Note: the PDK is modified. The flow below ran on ASAP7 with modified .lib files, in which the cells' delays, pin capacitances and power were randomly rescaled. The results are therefore not those of the original ASAP7. The other PDK files (.lef, .gds, wire RC) are unchanged.

[config.mk]
export PLATFORM = asap7
export DESIGN_NAME = pm_lfsr_domain
export DESIGN_NICKNAME = d
export VERILOG_FILES = /design/src/rtl/pm_lfsr_domain.sv
export SDC_FILE = /design/constraint.sdc
export NUM_CORES = 1
export LEC_CHECK = 0
export ABC_AREA = 1
export BC_NLDM_LIB_FILES = /design/modified/asap7sc7p5t_AO_RVT_FF_nldm_211120.lib /design/modified/asap7sc7p5t_INVBUF_RVT_FF_nldm_220122.lib /design/modified/asap7sc7p5t_OA_RVT_FF_nldm_211120.lib /design/modified/asap7sc7p5t_SIMPLE_RVT_FF_nldm_211120.lib /design/modified/asap7sc7p5t_SEQ_RVT_FF_nldm_220123.lib
export CAP_MARGIN = 20
export CORE_MARGIN = 0.75
export CORE_UTILIZATION = 58
export CORNER = BC
export DETAILED_ROUTE_END_ITERATION = 12
export DONT_BUFFER_PORTS = 1
export PLACE_DENSITY = 0.83
export SYNTH_ARGS = -nofsm -noshare
export SYNTH_HDL_FRONTEND = slang
export SYNTH_SLANG_ARGS = --single-unit
[constraint.sdc]
# times in ps, capacitances in fF
create_clock -name clk -period 350 [get_ports clk]
set_input_delay 52.5 -clock clk [delete_from_list [all_inputs] [get_ports clk]]
set_output_delay 52.5 -clock clk [all_outputs]
set_load 10 [all_outputs]
[src/rtl/pm_lfsr_domain.sv]
// Power-managed Fibonacci LFSR: sequencer isolates, saves, switches off, and restores on wake.
// Latency: pd_req -> OFF in SW_DLY+3 cycles; pu_req -> ON in SW_DLY+4 cycles. Requests are not queued.
module pm_lfsr_domain #(
  parameter int               WIDTH   = 5,
  parameter logic [WIDTH-1:0] TAPS    = 5'b10100,
  parameter logic [WIDTH-1:0] SEED    = 5'b00001,
  parameter int               SW_DLY  = 4,
  parameter logic [WIDTH-1:0] ISO_VAL = '0
) (
  input  logic             clk,
  input  logic             rst,
  input  logic             en,
  input  logic             seed_ld,
  input  logic [WIDTH-1:0] seed,
  input  logic             pd_req,
  input  logic             pu_req,
  output logic [WIDTH-1:0] lfsr_q,
  output logic             lfsr_bit,
  output logic [2:0]       pwr_state,
  output logic             busy,
  output logic             done,
  output logic             iso_en,
  output logic             save_en,
  output logic             restore_en,
  output logic             sw_en
);

  typedef enum logic [2:0] {
    S_ON      = 3'd0,
    S_ISO     = 3'd1,
    S_SAVE    = 3'd2,
    S_SWOFF   = 3'd3,
    S_OFF     = 3'd4,
    S_SWON    = 3'd5,
    S_RESTORE = 3'd6,
    S_DEISO   = 3'd7
  } state_e;

  localparam int CW = $clog2(SW_DLY + 2);

  state_e           state_q, state_d;
  logic [WIDTH-1:0] lfsr_st_q, lfsr_st_d;
  logic [WIDTH-1:0] ret_q, ret_d;
  logic [CW-1:0]    cnt_q, cnt_d;
  logic             done_q, done_d;

  always_ff @(posedge clk) begin
    if (!rst) begin
      state_q   <= S_ON;
      lfsr_st_q <= SEED;
      ret_q     <= '0;
      cnt_q     <= '0;
      done_q    <= 1'b0;
    end else begin
      state_q   <= state_d;
      lfsr_st_q <= lfsr_st_d;
      ret_q     <= ret_d;
      cnt_q     <= cnt_d;
      done_q    <= done_d;
    end
  end

  always_comb begin
    state_d   = state_q;
    lfsr_st_d = lfsr_st_q;
    ret_d     = ret_q;
    cnt_d     = cnt_q;
    done_d    = 1'b0;
    case (state_q)
      S_ON: begin
        if (pd_req)       state_d = S_ISO;
        else if (seed_ld) lfsr_st_d = seed;
        else if (en)      lfsr_st_d = {lfsr_st_q[WIDTH-2:0], ^(lfsr_st_q & TAPS)};
      end
      S_ISO: state_d = S_SAVE;
      S_SAVE: begin
        // Domain contents are lost as soon as the switch opens.
        ret_d     = lfsr_st_q;
        lfsr_st_d = '0;
        cnt_d     = '0;
        state_d   = S_SWOFF;
      end
      S_SWOFF: begin
        if (cnt_q == CW'(SW_DLY - 1)) begin
          cnt_d   = '0;
          state_d = S_OFF;
          done_d  = 1'b1;
        end else begin
          cnt_d = cnt_q + 1'b1;
        end
      end
      S_OFF: begin
        lfsr_st_d = '0;
        cnt_d     = '0;
        if (pu_req) state_d = S_SWON;
      end
      S_SWON: begin
        // Ramp-up holds one extra cycle for supply settle before restore.
        if (cnt_q == CW'(SW_DLY)) begin
          cnt_d     = '0;
          lfsr_st_d = ret_q;
          state_d   = S_RESTORE;
        end else begin
          cnt_d = cnt_q + 1'b1;
        end
      end
      S_RESTORE: state_d = S_DEISO;
      S_DEISO: begin
        state_d = S_ON;
        done_d  = 1'b1;
      end
      default: state_d = S_ON;
    endcase
  end

  assign iso_en     = (state_q != S_ON) && (state_q != S_DEISO);
  assign save_en    = (state_q == S_SAVE);
  assign restore_en = (state_q == S_RESTORE);
  assign sw_en      = (state_q != S_SWOFF) && (state_q != S_OFF);
  assign busy       = (state_q != S_ON) && (state_q != S_OFF);
  assign done       = done_q;
  assign pwr_state  = state_q;
  assign lfsr_q     = iso_en ? ISO_VAL : lfsr_st_q;
  assign lfsr_bit   = lfsr_q[WIDTH-1];

endmodule

[asap7_excerpts/config.mk]
# Excerpt of asap7/config.mk
# A value set with ?= is a default, which the design's own settings replace.
export DONT_USE_CELLS          = *x1p*_ASAP7* *xp*_ASAP7*
export DONT_USE_CELLS          += SDF* ICG*
export PLACE_DENSITY ?= 0.60
export MIN_ROUTING_LAYER       ?= M2
export MIN_CLK_ROUTING_LAYER   ?= M4
export MAX_ROUTING_LAYER       ?= M7
[asap7_excerpts/tech.lef]
# Excerpt of asap7/lef/asap7_tech_1x_201209.lef
LAYER M2
  TYPE ROUTING ;
  DIRECTION HORIZONTAL ;
  WIDTH 0.018 ;
  PITCH 0.045 0.036 ;
END M2
LAYER M3
  TYPE ROUTING ;
  DIRECTION VERTICAL ;
  PITCH 0.036 ;
  WIDTH 0.018 ;
END M3
LAYER M4
  TYPE ROUTING ;
  DIRECTION HORIZONTAL ;
  PITCH 0.048 ;
  WIDTH 0.024 ;
END M4
LAYER M5
  TYPE ROUTING ;
  DIRECTION VERTICAL ;
  PITCH 0.048 ;
  WIDTH 0.024 ;
END M5
LAYER M6
  TYPE ROUTING ;
  DIRECTION HORIZONTAL ;
  PITCH 0.064 ;
  WIDTH 0.032 ;
END M6
LAYER M7
  TYPE ROUTING ;
  DIRECTION VERTICAL ;
  PITCH 0.064 ;
  WIDTH 0.032 ;
  TYPE ROUTING ;
  DIRECTION VERTICAL ;
END M7
# Excerpt of asap7/lef/asap7sc7p5t_28_R_1x_220121a.lef
SITE asap7sc7p5t
  CLASS CORE ;
  SIZE 0.054 BY 0.270 ;
END asap7sc7p5t
[asap7_excerpts/setRC.tcl]
# Excerpt of asap7/setRC.tcl
# Resistance in kohm and capacitance in fF, per um of wire. Final timing uses extracted values instead.
set_layer_rc -layer M2 -resistance 4.62311E-02 -capacitance 1.84542E-01
set_layer_rc -layer M3 -resistance 3.63251E-02 -capacitance 1.53955E-01
set_layer_rc -layer M4 -resistance 2.03083E-02 -capacitance 1.89434E-01
set_layer_rc -layer M5 -resistance 1.93005E-02 -capacitance 1.71593E-01
set_layer_rc -layer M6 -resistance 1.18619E-02 -capacitance 1.76146E-01
set_layer_rc -layer M7 -resistance 1.25311E-02 -capacitance 1.47030E-01
set_wire_rc -signal -resistance 3.23151E-02 -capacitance 1.73323E-01
set_wire_rc -clock -resistance 5.13971E-02 -capacitance 1.44549E-01
[asap7_excerpts/modified/cells.lib]
/* modified .lib (not the original values) */
/* An excerpt, not the whole library; the values are the modified ones that the flow read. Cells:
   for some kinds of gate, the type with the most instances after synthesis (run 1). Some cells of
   the worst setup path after synthesis (run 1) are included. Delay tables are given for some arcs
   of that path, cut to the rows and columns near its slews and loads. The other tables are samples,
   cut to their first index points. All files have the units and conditions of the first. Everything
   else is left out. */
/* /design/modified/asap7sc7p5t_AO_RVT_FF_nldm_211120.lib (modified) */
library (asap7sc7p5t_AO_RVT_FF_nldm_211120) {
  delay_model : table_lookup;
  capacitive_load_unit (1,ff);
  leakage_power_unit : "1pW";
  time_unit : "1ps";
  voltage_unit : "1V";
  nom_voltage : 0.77;
  lu_table_template (delay_template_7x7_x1) {
    variable_1 : input_net_transition;
    variable_2 : total_output_net_capacitance;
  }
  power_lut_template (power_template_7x7_x1) {
    variable_1 : input_transition_time;
    variable_2 : total_output_net_capacitance;
  }
  cell (AOI21x1_ASAP7_75t_R) {
    area : 0.11664;
    leakage_power () {
      value : 168.049;
    }
    pin (Y) {
      direction : output;
      function : "(!A1 * !B) + (!A2 * !B)";
      timing () {
        related_pin : "A1";
        timing_sense : negative_unate;
        timing_type : combinational;
        cell_rise (delay_template_7x7_x1) {
          index_1 ("5, 10, 20");
          index_2 ("0.36, 0.72, 1.44");
          values ( \
            "9.42966, 11.0669, 14.1864", \
            "10.9152, 12.7353, 15.9089", \
            "12.9476, 15.0434, 18.7851" \
          );
        }
      }
      internal_power () {
        related_pin : "B";
        when : "(!A1 * !A2)";
        rise_power (power_template_7x7_x1) {
          index_1 ("5, 10, 20");
          index_2 ("0.36, 0.72");
          values ( \
            "0.27608, 0.280145", \
            "0.271434, 0.273689", \
            "0.275042, 0.275849" \
          );
        }
      }
    }
    pin (A1) {
      direction : input;
      capacitance : 1.31418;
    }
    pin (A2) {
      direction : input;
      capacitance : 1.15516;
    }
    pin (B) {
      direction : input;
      capacitance : 1.31612;
    }
  }
}
/* /design/modified/asap7sc7p5t_INVBUF_RVT_FF_nldm_220122.lib (modified) */
library (asap7sc7p5t_INVBUF_RVT_FF_nldm_211120) {
  lu_table_template (delay_template_7x7_x1) {
    variable_1 : input_net_transition;
    variable_2 : total_output_net_capacitance;
  }
  cell (BUFx2_ASAP7_75t_R) {
    area : 0.0729;
    leakage_power () {
      value : 189.613;
    }
    pin (Y) {
      direction : output;
      function : "A";
    }
    pin (A) {
      direction : input;
      capacitance : 0.542419;
    }
  }
  cell (BUFx6f_ASAP7_75t_R) {
    area : 0.1458;
    pin (Y) {
      direction : output;
      function : "A";
      timing () {
        related_pin : "A";
        timing_sense : positive_unate;
        timing_type : combinational;
        cell_fall (delay_template_7x7_x1) {
          index_1 ("20, 40");
          index_2 ("2.88, 5.76, 11.52, 23.04");
          values ( \
            "20.8796, 22.9676, 26.4097, 32.5684", \
            "26.4855, 28.6893, 32.291, 38.5826" \
          );
        }
      }
    }
    pin (A) {
      direction : input;
      capacitance : 1.25317;
    }
  }
  cell (INVx1_ASAP7_75t_R) {
    area : 0.04374;
    leakage_power () {
      value : 61.9708;
    }
    pin (Y) {
      direction : output;
      function : "!A";
      timing () {
        related_pin : "A";
        timing_sense : negative_unate;
        timing_type : combinational;
        cell_rise (delay_template_7x7_x1) {
          index_1 ("5, 10");
          index_2 ("0.72, 1.44");
          values ( \
            "5.50842, 7.60293", \
            "7.07598, 9.38648" \
          );
        }
      }
    }
    pin (A) {
      direction : input;
      capacitance : 0.512787;
    }
  }
}
/* /design/modified/asap7sc7p5t_OA_RVT_FF_nldm_211120.lib (modified) */
library (asap7sc7p5t_OA_RVT_FF_nldm_211120) {
  lu_table_template (delay_template_7x7_x1) {
    variable_1 : input_net_transition;
    variable_2 : total_output_net_capacitance;
  }
  cell (OAI21x1_ASAP7_75t_R) {
    area : 0.11664;
    leakage_power () {
      value : 122.71;
    }
    pin (Y) {
      direction : output;
      function : "(!A1 * !A2) + (!B)";
      timing () {
        related_pin : "A1";
        timing_sense : negative_unate;
        timing_type : combinational;
        cell_rise (delay_template_7x7_x1) {
          index_1 ("5, 10");
          index_2 ("0.72, 1.44, 2.88");
          values ( \
            "14.2571, 17.8399, 24.7719", \
            "17.0722, 20.5988, 27.552" \
          );
        }
      }
    }
    pin (A1) {
      direction : input;
      capacitance : 1.14007;
    }
    pin (A2) {
      direction : input;
      capacitance : 0.992606;
    }
    pin (B) {
      direction : input;
      capacitance : 1.26858;
    }
  }
}
/* /design/modified/asap7sc7p5t_SIMPLE_RVT_FF_nldm_211120.lib (modified) */
library (asap7sc7p5t_SIMPLE_RVT_FF_nldm_250407) {
  lu_table_template (delay_template_7x7) {
    variable_1 : input_net_transition;
    variable_2 : total_output_net_capacitance;
  }
  power_lut_template (power_template_7x7) {
    variable_1 : input_transition_time;
    variable_2 : total_output_net_capacitance;
  }
  cell (AND3x1_ASAP7_75t_R) {
    area : 0.08748;
    cell_leakage_power : 78.6684;
    leakage_power () {
      value : 78.6684;
    }
    pin (Y) {
      direction : output;
      function : "(A * B * C)";
      timing () {
        related_pin : "A";
        timing_sense : positive_unate;
        timing_type : combinational;
        cell_rise (delay_template_7x7) {
          index_1 ("5, 10, 20");
          index_2 ("0.72, 1.44, 2.88");
          values ( \
            "24.3723, 28.3334, 35.0973", \
            "26.3153, 30.2544, 37.0077", \
            "30.1668, 34.1266, 40.9012" \
          );
        }
      }
    }
    pin (A) {
      direction : input;
      capacitance : 0.692521;
    }
    pin (B) {
      direction : input;
      capacitance : 0.649194;
    }
    pin (C) {
      direction : input;
      capacitance : 0.684142;
    }
  }
  cell (NAND2x1_ASAP7_75t_R) {
    area : 0.08748;
    cell_leakage_power : 161.38;
    leakage_power () {
      value : 161.38;
    }
    pin (Y) {
      direction : output;
      function : "(!A) + (!B)";
    }
    pin (A) {
      direction : input;
      capacitance : 1.10056;
    }
    pin (B) {
      direction : input;
      capacitance : 1.10216;
    }
  }
  cell (NAND2x2_ASAP7_75t_R) {
    area : 0.1458;
    pin (Y) {
      direction : output;
      function : "(!A) + (!B)";
      timing () {
        related_pin : "A";
        timing_sense : negative_unate;
        timing_type : combinational;
        cell_rise (delay_template_7x7) {
          index_1 ("10, 20");
          index_2 ("11.52, 23.04");
          values ( \
            "40.3267, 67.1179", \
            "46.4013, 73.2443" \
          );
        }
      }
    }
    pin (A) {
      direction : input;
      capacitance : 2.14107;
    }
    pin (B) {
      direction : input;
      capacitance : 2.2662;
    }
  }
  cell (NOR2x1_ASAP7_75t_R) {
    area : 0.08748;
    cell_leakage_power : 49.084;
    leakage_power () {
      value : 49.084;
    }
    pin (Y) {
      direction : output;
      function : "(!A * !B)";
      timing () {
        related_pin : "A";
        timing_sense : negative_unate;
        timing_type : combinational;
        cell_rise (delay_template_7x7) {
          index_1 ("20, 40");
          index_2 ("11.52, 23.04, 46.08");
          values ( \
            "58.0974, 102.539, 191.34", \
            "65.3531, 109.928, 198.823" \
          );
        }
      }
      timing () {
        related_pin : "B";
        timing_sense : negative_unate;
        timing_type : combinational;
        cell_fall (delay_template_7x7) {
          index_1 ("80, 160");
          index_2 ("2.88, 5.76, 11.52, 23.04");
          values ( \
            "39.0465, 56.1441, 82.2314, 123.972", \
            "50.7044, 73.1291, 107.697, 160.274" \
          );
        }
      }
      internal_power () {
        related_pin : "B";
        rise_power (power_template_7x7) {
          index_1 ("5, 10");
          index_2 ("0.72, 1.44");
          values ( \
            "0.60026, 0.614132", \
            "0.584837, 0.596341" \
          );
        }
      }
    }
    pin (A) {
      direction : input;
      capacitance : 0.827974;
    }
    pin (B) {
      direction : input;
      capacitance : 0.839184;
    }
  }
  cell (NOR2x2_ASAP7_75t_R) {
    area : 0.1458;
    pin (Y) {
      direction : output;
      function : "(!A * !B)";
      timing () {
        related_pin : "B";
        timing_sense : negative_unate;
        timing_type : combinational;
        cell_fall (delay_template_7x7) {
          index_1 ("40, 80, 160");
          index_2 ("1.44, 2.88");
          values ( \
            "16.9828, 22.1217", \
            "21.6268, 28.3774", \
            "27.8553, 36.7412" \
          );
        }
      }
    }
    pin (A) {
      direction : input;
      capacitance : 1.60232;
    }
    pin (B) {
      direction : input;
      capacitance : 1.6922;
    }
  }
  cell (XNOR2x2_ASAP7_75t_R) {
    area : 0.16038;
    cell_leakage_power : 293.293;
    leakage_power () {
      value : 293.293;
    }
    pin (Y) {
      direction : output;
      function : "(A * B) + (!A * !B)";
      timing () {
        related_pin : "A";
        timing_sense : non_unate;
        timing_type : combinational;
        cell_rise (delay_template_7x7) {
          index_1 ("5, 10, 20");
          index_2 ("1.44, 2.88, 5.76");
          values ( \
            "30.6882, 34.044, 40.0688", \
            "32.3982, 35.762, 41.7807", \
            "35.3911, 38.7505, 44.7848" \
          );
        }
      }
    }
    pin (A) {
      direction : input;
      capacitance : 0.974016;
    }
    pin (B) {
      direction : input;
      capacitance : 0.912906;
    }
  }
}
/* /design/modified/asap7sc7p5t_SEQ_RVT_FF_nldm_220123.lib (modified) */
library (asap7sc7p5t_SEQ_RVT_FF_nldm_220123) {
  lu_table_template (delay_template_7x7) {
    variable_1 : input_net_transition;
    variable_2 : total_output_net_capacitance;
  }
  power_lut_template (passive_power_template_7x1) {
    variable_1 : input_transition_time;
  }
  cell (DFFHQNx1_ASAP7_75t_R) {
    area : 0.2916;
    leakage_power () {
      value : 266.735;
    }
    pin (QN) {
      direction : output;
      function : "IQN";
      timing () {
        related_pin : "CLK";
        timing_sense : non_unate;
        timing_type : rising_edge;
        cell_fall (delay_template_7x7) {
          index_1 ("5, 10");
          index_2 ("0.72, 1.44");
          values ( \
            "47.3649, 52.6098", \
            "49.6066, 54.8561" \
          );
        }
      }
    }
    pin (CLK) {
      direction : input;
      capacitance : 0.391508;
      internal_power () {
        when : "(!D * !QN)";
        fall_power (passive_power_template_7x1) {
          index_1 ("5, 10");
          values ( \
            "0.642345, 0.63716" \
          );
        }
      }
    }
    pin (D) {
      direction : input;
      capacitance : 0.466012;
    }
    ff (IQN,IQNN) {
      clocked_on : "CLK";
      next_state : "!D";
    }
  }
}
Results with the modified .lib:
The excerpt's cells in the synthesized netlist (run 1)
{ "synth_cell_usage": {"columns": ["cell", "n", "area_um2"], "rows": [
  ["NOR2x1", 50, 4.374],
  ["INVx1", 27, 1.181],
  ["DFFHQNx1", 17, 4.957],
  ["AOI21x1", 15, 1.750],
  ["NOR2x2", 10, 1.458],
  ["OAI21x1", 8, 0.933],
  ["BUFx2", 4, 0.292],
  ["AND3x1", 3, 0.262],
  ["NAND2x1", 3, 0.262],
  ["NAND2x2", 2, 0.292],
  ["XNOR2x2", 1, 0.160],
  ["BUFx6f", 1, 0.146],
  ["other types (9)", 30, 3.893],
  ["total", 171, 19.960]
]} }

Worst setup path after synthesis (run 1), arc by arc
Ideal clock, no wire load.
{ "synth_launch": {"kind": "reg-to-output", "launch_clk_at_ps": 0.0} }
{ "synth_arcs": {"columns": ["cell", "arc", "edges", "input_transition_ps", "fanout", "load_fF", "arc_delay_ps"], "rows": [
  ["DFFHQNx1", "CLK -> QN", "rise -> fall", 0.0, 1, 1.25, 49.0],
  ["BUFx6f", "A -> Y", "fall -> fall", 23.8, 8, 8.65, 25.8],
  ["NAND2x2", "A -> Y", "fall -> rise", 14.2, 10, 20.75, 64.4],
  ["NOR2x2", "B -> Y", "rise -> fall", 118.5, 2, 2.30, 29.3],
  ["NOR2x1", "A -> Y", "fall -> rise", 38.2, 6, 14.20, 75.0],
  ["NOR2x1", "B -> Y", "rise -> fall", 129.6, 2, 10.54, 92.7],
  ["BUFx2", "A -> Y", "fall -> fall", 116.7, 1, 10.00, 58.3]
]} }
{ "synth_capture": {"t_arrival_ps": 394.5, "t_required_ps": 297.5, "setup_slack_ps": -97.0} }

Results with the modified .lib:
==> results of run 1 <==
where the power goes:
| group | internal (uW) | total [uW] | switching, uW |
|---|---|---|---|
| clock network | 14.6 | 35.4 | 20.9 |
| logic | 60.4 | 188 | 128 |
| registers | 82.3 | 97.2 | 14.9 |
cell usage after synthesis (all sizes together):
cell    instances
NOR2           60
AOI21          15
AOI211          2
XNOR2           1
BUF             7
NAND2           5
NOR3           13
INV            32
OA21            6
OAI21           8
AND3            3
DFFHQN         17
AND2            2
registers in the layout, indices dropped and copies added (netlist names):
signal and count:
lfsr_st_q 5, cnt_q 3, pwr_state 3, ret_q 5, done 1
logic make-up after synthesis:
group,after synthesis,share of synthesized area
XOR/XNOR,1,0.00804
buffers and inverters,39,0.108
AND/OR/NAND/NOR,83,0.453
flip-flops,17,0.248
AO/OA/AOI/OAI,31,0.183
final cells by class:
cell class | count | area [sq um]
multi-input combinational | 115 | 13.0
fill | 169 | 10.6
sequential | 17 | 4.97
inverter | 32 | 1.52
timing repair buffer | 12 | 1.40
tap | 42 | 1.22
clock buffer | 4 | 0.365
per-stage QoR:
| step | util | area [sq um] |
|---|---|---|
| after global placement | 0.667 | 22.1 |
| final | 0.680 | 22.5 |
| after floorplan | - | 20.1 |
| after global routing | 0.680 | 22.5 |
| after detailed placement | 0.667 | 22.1 |
| after CTS | 0.678 | 22.4 |
repair_timing:
action	in CTS	in global routing
gates resized for setup	0	2
hold buffers	0	0
setup endpoints to repair	0	6
final timing paths:
| path | slack [ps] | from | endpoint | cells past startpoint |
|---|---|---|---|---|
| hold / removal | 7 | rst | cnt_q[1] | 2 |
| setup reg to reg | 31 | pwr_state[0] | cnt_q[0] | 9 |
| hold reg to reg | 80 | cnt_q[1] | cnt_q[1] | 3 |
| setup / recovery | 16 | pwr_state[2] | sw_en | 4 |
metal layers:
metal,vias to the layer above,GRT usage
M7,-,0
M6,0,0
M5,0,0.0187
M4,21,0.0333
M3,59,0.183
M2,693,0.164
M1,540,-
==> results, run 1 <==
- The flow ran to the end, and the final reports show no timing, DRC or antenna violations.
- The detailed router used layers up to and including M5.
- Timing would allow up to ~3000 MHz.
- The critical path goes through INVx2 > NOR3x1 > INVx1 > OA21x2.
- For this run, the number of Yosys warnings is 1.
- The via count of the first global-routing pass is roughly 1300.
- The top cell type's share of synthesized area is 0.248.
- After detailed routing, the number of vias per cell comes to between 5 and 6.
- The source-to-sink clock delay at the later pin of the worst-skew pair is 41 ps.
- STA classifies the critical path endpoint as an output pin.
- The worst setup slack before clock tree synthesis is around 43 ps.
- DFFHQNx1 takes more of the synthesized area than any other cell.
- The fraction of the cycle the final worst path needs is 0.955.
- Routability-driven placement finished with a final weighted congestion of slightly above 0.5.
- In the layout the commonest cells are NOR2x1 (47), INVx1 (27), DFFHQNx1 (16), AOI21x1 (15), NOR2x2 (13).
- The initialized floorplan defines 21 standard-cell rows.
- The vertical die dimension is approximately 7.4 microns.
- For this run, the total global-route usage over all layers was measured as 0.0829.
- The final critical delay including setup and external delays is around 330 ps.
- The final hold slack is 6.82 ps.
- The final-layout setup total negative slack is 0 ps.
- The share of cells above drive strength 1 is 0.261.
- The M2 wire length is between 100 and 150 microns.
- Once the clock tree was built, the setup fixing pass inserted 0 buffers.
- For the worst setup path, the data required time is roughly 300 ps.
- The finished layout holds approximately 220 standard cells, fillers aside.
- Leaving out fill and tap cells, the most frequent cell in the layout is NOR2x1.
- The highest-delay cell along the critical path is OA21x2.
- The gate family responsible for the most delay along the worst path is buffers and inverters.
- The element type at the critical path start is a flop.
- The number of nets produced by synthesis is 182.
- The antenna cell count is 0.
- The count of buffering cells on the critical path with inverters included is 2.
- Of the synthesized area, sequential elements account for 0.248.
- The synthesized cell area is 20.0 sq um.
- Wires add up to about 330 microns.
- Counting flops and latches in the post-synthesis netlist gives 17.
- The number of DRC markers in iteration 0 is 13.
- The critical path is of the reg -> out type.
- The first global-routing pass estimated ~550 microns of wire.
- The count of buffers inserted at the top-level ports is 0.
- The final-report max-slew violation count is 0.
- The peak supply drop is 8.03 mV.
- The worst slew slack as a fraction of its limit is 0.683.
- In the synthesized netlist, the number of instances is ~170.
- The remaining antenna violation count after routing is 0.
- For this block, the via count after detailed routing is between 1000 and 1500.
- At the pin with the least slew margin, the transition time is slightly above 100 ps.
- The HPWL after detailed placement is around 280 microns.
- In the routed design, unresolved DRC markers number 0.
- The max-cap check violation count is 0.
- The clock tree from TritonCTS is done.
- Setup violations remaining at the end of the flow were counted as 0.
- The final worst slack is 15.9 ps.
- The delay of the slowest cell on the worst path is 63 ps.
- The total instance count after detailed placement is 218.
- The total die area is about 54 sq um.
- The area inside the core boundary is 33.1 sq um.
- The maximum buffer depth of the clock tree is 2.
- The number of different library cells used by synthesis comes to 21.
- Clock tree synthesis selected as its root buffer the cell BUFx2.
- The sum of M4 wire segment lengths after detailed routing is approximately 25 microns.
- For this run, the post-layout net count is between 150 and 200.
- The I/O pin count is 26.
- The path class of the tightest hold or removal check is in -> reg.
- The die is roughly 7.4 microns wide.
- The largest net degree at the start of global routing is 14.
- STA puts the critical path data arrival time at roughly 280 ps.
- In the post-synthesis netlist, the biggest area contributors are DFFHQNx1 (25%), NOR2x1 (22%), NOR3x1 (9.6%).
- For this configuration, the core starts out at a cell density of 0.604.
- After detailed routing, the average wire length per cell comes to between 1 and 1.5 microns.
- The leakage power summed over all cells is a little over 0.02 uW.
- The length of routed M3 wiring is around 170 microns.
- Summing internal, switching and leakage power gives between 300 and 400 uW.
- The ratio of total power to cell area is between 10000 and 15000 nW/um^2.
- The first detailed-routing pass ran for 2 iterations.
- For the final database, setup skew stands at 2.36 ps.
- Compared with the post-synthesis result, the final layout area differs by 12.7%.
- The clock transition at the registers of the reported paths is roughly 25 ps.
- Averaged over all synthesized cells, the footprint is 0.117 sq um.
- The clock net in this run drives a total of 17 sinks.
- The global-route congestion overflow total is 0.
- Setup repair after global routing left no endpoint under its margin.
- The total count of hold-check failures in the final report is 0.
- In this run the worst path has a maximum fanout of 10.
- In this run the number of H-tree levels came out at 1.
- The number of CTS-inserted buffers is 3.
Power figures use the tool's default switching activity.
==> run 2, diff against run 1 <==
Settings changed: ABC_AREA 1 to default, CAP_MARGIN 20 to 5.
Results with the modified .lib:
==> results, run 2 <==
- The run finished with clean final reports.
- The clock transition at the registers of the reported paths is approximately 23 ps.
- The starting density of the core is 0.597.
- The largest net degree at the start of global routing is 19.
- STA classifies the critical path endpoint as an output pin.
- The sink count of the clock tree is 17.
- The top cell type's share of synthesized area is 0.309.
- The number of buffers inserted to repair setup after CTS is 0.
- The data required time at the worst endpoint is 298 ps.
- The final-report max-slew violation count came to 0.
- The average size of a mapped cell is about 0.12 sq um.
- After the first detailed-routing iteration, the DRC count stood at 40.
- Of all nets on the critical path, the largest fanout is 7.
- TritonCTS built the clock tree.
- The path category of the worst min-delay check is in -> reg.
- Walking the worst path, the cells encountered are NOR2x2 > AOI21x1 > NOR2x2 > BUFx6f.
- The most repeated library cell on the critical path is NOR2x2.
- Relative to the synthesized area, the layout overhead comes to 9.81%.
- No sink is reached through more buffers than the 2 on the longest clock path.
- The clock arrives with roughly 2.4 ps of skew.
- The highest-delay cell along the critical path is DFFHQNx1.
- Yosys attributes the largest share of cell area to DFFHQNx1 (31%), OA211x2 (9.4%), NAND2x1 (7.6%).
- Pin placement for this block handled 26 I/O pins.
- By count the netlist is led by DFFHQNx1 (17), INVx1 (16), NAND2x1 (14), OA211x2 (13), OA21x2 (12).
- Of the total synthesized cell area, the portion taken by AND, OR, NAND and NOR gates is 0.257.
- The total wirelength of the detailed-routed design is 278 microns.
- Headroom to the max-slew limit came out at 0.673.
- After the last flow step, the layout net total stands at 150.
- The dominant cell by count in the synthesized netlist is DFFHQNx1.
- The peak supply drop is between 6 and 7 mV.
- The HPWL after detailed placement is between 200 and 250 microns.
- In this run the number of H-tree levels came out at 1.
- Dividing the final minimum period by the clock period gives 0.966.
- The source-to-sink clock delay at the later pin of the worst-skew pair is 40 ps.
- The largest registers in the layout are lfsr_st_q x5, ret_q x5.
- Setup repair after global routing left no endpoint under its margin.
- Of the total synthesized cell area, the portion taken by full adders, half adders and majority gates is 0.
- The clock tree root buffer cell is BUFx2.
- For this run, the slowest stage of the critical path takes 94 ps.
- The final cell count without fillers is around 180.
- The global-route congestion overflow total is 0.
- The number of CTS-inserted buffers is 3.
- The post-synthesis instance total is roughly 130.
- The synthesized cell area is around 16 sq um.
- After floorplanning, the core was divided into 19 placement rows.
- The number of synthesized register bits is 17.
- For this run, asynchronously set or reset flops after synthesis account for 0.
- The cell type with the largest total area after synthesis is DFFHQNx1.
- The distinct cell type count of the synthesized netlist is 30.
- Of the total synthesized cell area, the portion taken by XOR and XNOR cells is 0.0400.
- The number of nets in the synthesized netlist is roughly 140.
- The overall track demand over capacity in global routing is 0.0843.
- The via count of the routed design is 1136.
- The pre-antenna-repair detailed-routing pass consisted of 3 iterations.
- The share of cells above drive strength 1 is 0.442.
- The clock period could shrink to 338 ps.
- The tool flagged a number of max-cap violations equal to 0.
- For this run, the number of Yosys warnings is 1.
- In the routed layout, each cell is associated on average with a via count of 6.45.
- The design draws approximately 230 uW.
- Derived from the worst setup path, the maximum achievable clock frequency is ~3000 MHz.
- The data arrival time of the critical path is approximately 290 ps.
- After synthesis, the largest family of logic cells by area is compound AO/OA/AOI/OAI gates.
- The sequential cell area fraction in the yosys report is 0.309.
- The number of setup violations in the final report is 0.
- The number of buffers and inverters on the critical path is 1.
- At the end of routability-driven placement, the weighted congestion stood at between 0.4 and 0.5.
- The routed length per placed instance is ~1.6 microns.
- The die is 6.76 microns tall.
- The area inside the core boundary is between 20 and 30 sq um.
- The library cell used most frequently in the layout, excluding fill and tap cells, is INVx1.
- At the pin with the least slew margin, the transition time is about 100 ps.
- The total instance count after detailed placement is 172.
- The wire length of the first global-routing pass is ~470 microns.
- The leakage power summed over all cells is between 0.015 and 0.02 uW.
- The quantity of hold-fixing buffers added after cts is 0.
- STA classifies the critical path startpoint as a flop.
- The antenna cell count is 0.
- Power spread over the standard cell area amounts to 13000 nW/um^2.
- The critical path is of the reg -> out type.
- The total die area is 45.7 sq um.
- The via count of the first global-routing pass is 1063.
- The total count of hold-check failures in the final report is 0.
- The count of buffers inserted at the top-level ports is 0.
- The final-layout setup total negative slack is 0 ps.
- Among all flip-flop cells after synthesis, the most frequent one is DFFHQNx1.
- The post-route DRC violation count is 0.
- The remaining antenna violation count after routing is 0.
- Grouping stages by cell kind, the critical path spends the most delay in flip-flops.
- The complex-gate fraction of the synthesized area came to 0.283.
- The chip width is slightly below 7 microns.
- The library cells used most frequently in the layout, excluding fill and tap cells, are INVx1 (17), DFFHQNx1 (16), NAND2x1 (14), OA211x2 (13), OA21x2 (12).
run 2: cell types whose count changed after synthesis, sizes merged, moves of 5 or more:
cell,before,now
OA21,6,12
NOR3,13,0
OR3,0,8
OA211,0,13
INV,32,18
NOR2,60,11
OAI22,0,5
OAI21,8,1
NAND2,5,15
AOI21,15,3
run 2: logic make-up (layout without fill, tap and decap cells):
| group | after synthesis | after routing |
|---|---|---|
| simple gates | 45 | 45 |
| compound gates | 39 | 39 |
| buf+inv | 27 | 33 |
| flops | 17 | 17 |
| xor+xnor | 4 | 4 |
run 2: worst paths after layout:
check	from	to	slack (ps)	cells after the start
setup reg to reg	pwr_state[2]	lfsr_st_q[4]	49	5
hold / removal	rst	done	10	1
setup / recovery	pwr_state[1]	lfsr_q[4]	12	4
hold reg to reg	ret_q[0]	ret_q[0]	85	2
run 2: final cells by class:
cell class                 count  area (sq um)
tap                           38          1.11
sequential                    17          4.97
clock inverter                 1        0.0437
timing repair buffer          11          1.02
clock buffer                   3         0.219
multi-input combinational     88          9.43
inverter                      18         0.831
fill                         137          9.24
run 2: stage by stage:
stage / util / area, sq um / hold slack [ps] / worst slack, ps
final: 0.656 / 17.6 / 9.96 / 11.9
after CTS: 0.655 / 17.6 / 6.53 / 8.11
after floorplan: - / 16.2 / 78.3 / 9.30
after global placement: 0.646 / 17.4 / 54.1 / 50.7
after global routing: 0.656 / 17.6 / 7.64 / 1.02
after detailed placement: 0.646 / 17.4 / 54.2 / 46.1
run 2: metal layers:
metal | routed length, microns | share of wire | global-route usage
M7 | 0 | 0 | 0
M2 | 101 | 0.36 | 0.181
M3 | 132 | 0.47 | 0.164
M4 | 32 | 0.12 | 0.0475
M5 | 11 | 0.040 | 0.0201
M6 | 0 | 0 | 0
run 2: what timing repair did:
action | in CTS | in global routing
gates resized for setup | 0 | 1
hold endpoints to repair | 0 | 0
setup endpoints to repair | 0 | 6
run 2: where the power goes:
group / total (uW) / leakage, uW / internal, uW / switching, uW
logic: 108 / 0.0140 / 39.0 / 69.1
clock network: 27.4 / 0.000315 / 8.53 / 18.9
registers: 94.0 / 0.00492 / 79.7 / 14.3
==> run 3, diff against run 2 <==
Settings changed: SLEW_MARGIN from default to 20.
Clock period 350 ps to 390 ps, I/O delays scaled along.
Results with the modified .lib:
==> results, run 3 (synthesized netlist as in run 2, its figures left out) <==
- Entering global routing, the biggest net connects 19 pins.
- TritonCTS built the clock tree.
- The terminus of the critical flop-to-flop path is lfsr_st_q[2].
- The vertical die dimension is a little under 7 microns.
- Walking the worst path, the cells encountered are NOR2x1 > AOI21x1 > NOR2x1 > BUFx3.
- The measured slew at the worst slew-check pin is roughly 100 ps.
- The origin of the worst min-delay path is rst.
- The clock reaches the later pin of the worst-skew pair after a little under 40 ps.
- In this run the deepest clock path goes through 2 buffers.
- The clock skew is 2.35 ps.
- The total die area is between 40 and 50 sq um.
- The largest registers in the layout are lfsr_st_q x5, ret_q x5.
- The fill cell total of the finished layout is between 150 and 200.
- The M2 wire length is 102 microns.
- The antenna cell count is 0.
- The region available for standard cell placement spans 26.9 sq um.
- The highest layer touched by signal routing is M5.
- The path category of the worst min-delay check is in -> reg.
- The share of cells above drive strength 1 is 0.423.
- The data arrival time of the critical path is roughly 300 ps.
- Using the TritonRoute via totals, the vias-per-cell ratio works out to between 6 and 7.
- The total count of hold-check failures in the final report is 0.
- The analysis attributes to cell leakage a power of 0.0190 uW.
- The final critical delay including setup and external delays is ~360 ps.
- For the worst flop-to-flop path, the logic depth is 5.
- The delay of the slowest cell on the worst path is 91 ps.
- STA classifies the critical path startpoint as a flop.
- The instance area at placement is 17.2 sq um.
- Leaving out fill and tap cells, the most frequent cells in the layout are INVx1 (17), DFFHQNx1 (17), NAND2x1 (14), OA211x2 (13), OA21x2 (12).
- The most critical setup path has its endpoint at lfsr_q[0].
- The post-route DRC violation count is 0.
- The final design instance area without fill is between 15 and 20 sq um.
- Setup repair after global routing left no endpoint under its margin.
- The chip width is 6.76 microns.
- In this run the critical register-to-register path is launched from pwr_state[2].
- The run finished with clean final reports.
- The initial utilization of the core area, before any placement, comes to 0.597.
- The completed layout was analyzed and its total power is ~200 uW.
- The quantity of hold-fixing buffers added after cts is 0.
- The number of placement rows is 19.
- The via count of the first global-routing pass is roughly 1100.
- The area taken by multi-input logic gates is roughly 9.4 sq um.
- The final-report max-slew violation count is 0.
- The worst register-to-register path has a setup slack of roughly 76 ps.
- The routability-driven placement congestion ratio is 0.499.
- The worst pin sits at a relative slew slack of 0.677.
- The routed length per placed instance is 1.61 microns.
- The top fanout value on the critical path is 8.
- The most repeated library cell on the critical path is NOR2x1.
- In this run the post-CTS setup repair buffer count came out at 0.
- The critical path endpoint category is an output pin.
- The tool flagged a number of max-cap violations equal to 0.
- The I/O pin count is 26.
- The total wirelength of the detailed-routed design is approximately 280 microns.
- Registers take 4.96 sq um.
- The final-layout setup total negative slack is 0 ps.
- The setup path with the least slack is of type reg -> out.
- Across every metal layer, demand over resource in global routing totals 0.0841.
- The count of buffers inserted at the top-level ports is 0.
- The via count of the routed design is approximately 1100.
- The number of setup violations in the final report is 0.
- Summed over all nets, wire length on M3 after detailed routing comes to 139 microns.
- The fraction of the cycle the final worst path needs is 0.928.
- The final net count is around 150.
- The post-cts repair resize count is 0.
- In the detailed route, the total length drawn on M4 is 23 microns.
- After legalization and detailed placement, the total HPWL measured 218 microns.
- After clock tree synthesis, the clock-pin slew on the worst setup and hold paths is between 20 and 25 ps.
- The data required time at the worst endpoint is roughly 330 ps.
- The area added between synthesis and finish is 8.81%.
- The highest-delay cell along the critical path is DFFHQNx1.
- The ratio of total power to cell area is about 12000 nW/um^2.
- The first global-routing pass estimated about 470 microns of wire.
- The launching element of the worst setup path is pwr_state[0].
- The number of CTS-inserted buffers is 3.
- The total overflow left after global routing is 0.
- Based on the critical path, the design can be clocked at up to 2760 MHz.
- The sink count of the clock tree is 17.
- The remaining antenna violation count after routing is 0.
- VDD sags by at most 4.71 mV.
- The final hold slack is between 10 and 15 ps.
- At the end of the flow the core is filled with cells to 0.650.
- The detailed-router iteration count before antenna repair is 2.
- In this run the clock root is driven by a BUFx2.
- The number of DRC markers in iteration 0 is 26.
- In this run the number of H-tree levels came out at 1.
run 3: changes by cell type in the layout (fill, tap and decap cells not counted), sizes merged:
cell	before	now
BUF	14	13
run 3: metal layers:
metal,track usage,up-vias
M1,-,454
M2,0.167,589
M3,0.178,54
M4,0.0310,19
M5,0.0331,0
M6,0,0
M7,0,-
run 3: metrics by stage:
stage / worst slack [ps] / cells
after CTS: 27.1 / 175
final: 28.2 / 175
after detailed placement: 76.1 / 171
after global placement: 80.9 / 171
after floorplan: 26.9 / 132
after global routing: 13.3 / 175
run 3: how the worst min path moves through the flow:
stage | to | slack, ps | cells past startpoint
after CTS | done | 14 | 1
final | done | 14 | 1
after global routing | done | 12 | 1
after detailed placement | done | 61 | 1
after global placement | done | 61 | 1
after floorplan | ret_q[0] | 82 | 2
run 3: area by class of cell:
class,count,share of cell area
clock inverters,1,0.00250
flip-flops and latches,17,0.284
multi-input cells,88,0.537
inverters,18,0.0476
repair buffers,10,0.0534
well taps,38,0.0634
clock buffers,3,0.0125
run 3: power by group:
part	internal, uW	leakage, uW	switching (uW)
Sequential	71.4	0.00485	12.3
Combinational	34.6	0.0139	61.8
Clock	7.67	0.000315	17.2
run 3: critical path: cells and delay by family (launching register included):
kind,cells,cell delay [ps]
DFF,1,91
and+or+nand+nor,2,77
AOI/OAI and AO/OA,1,59
buffers and inverters,1,33
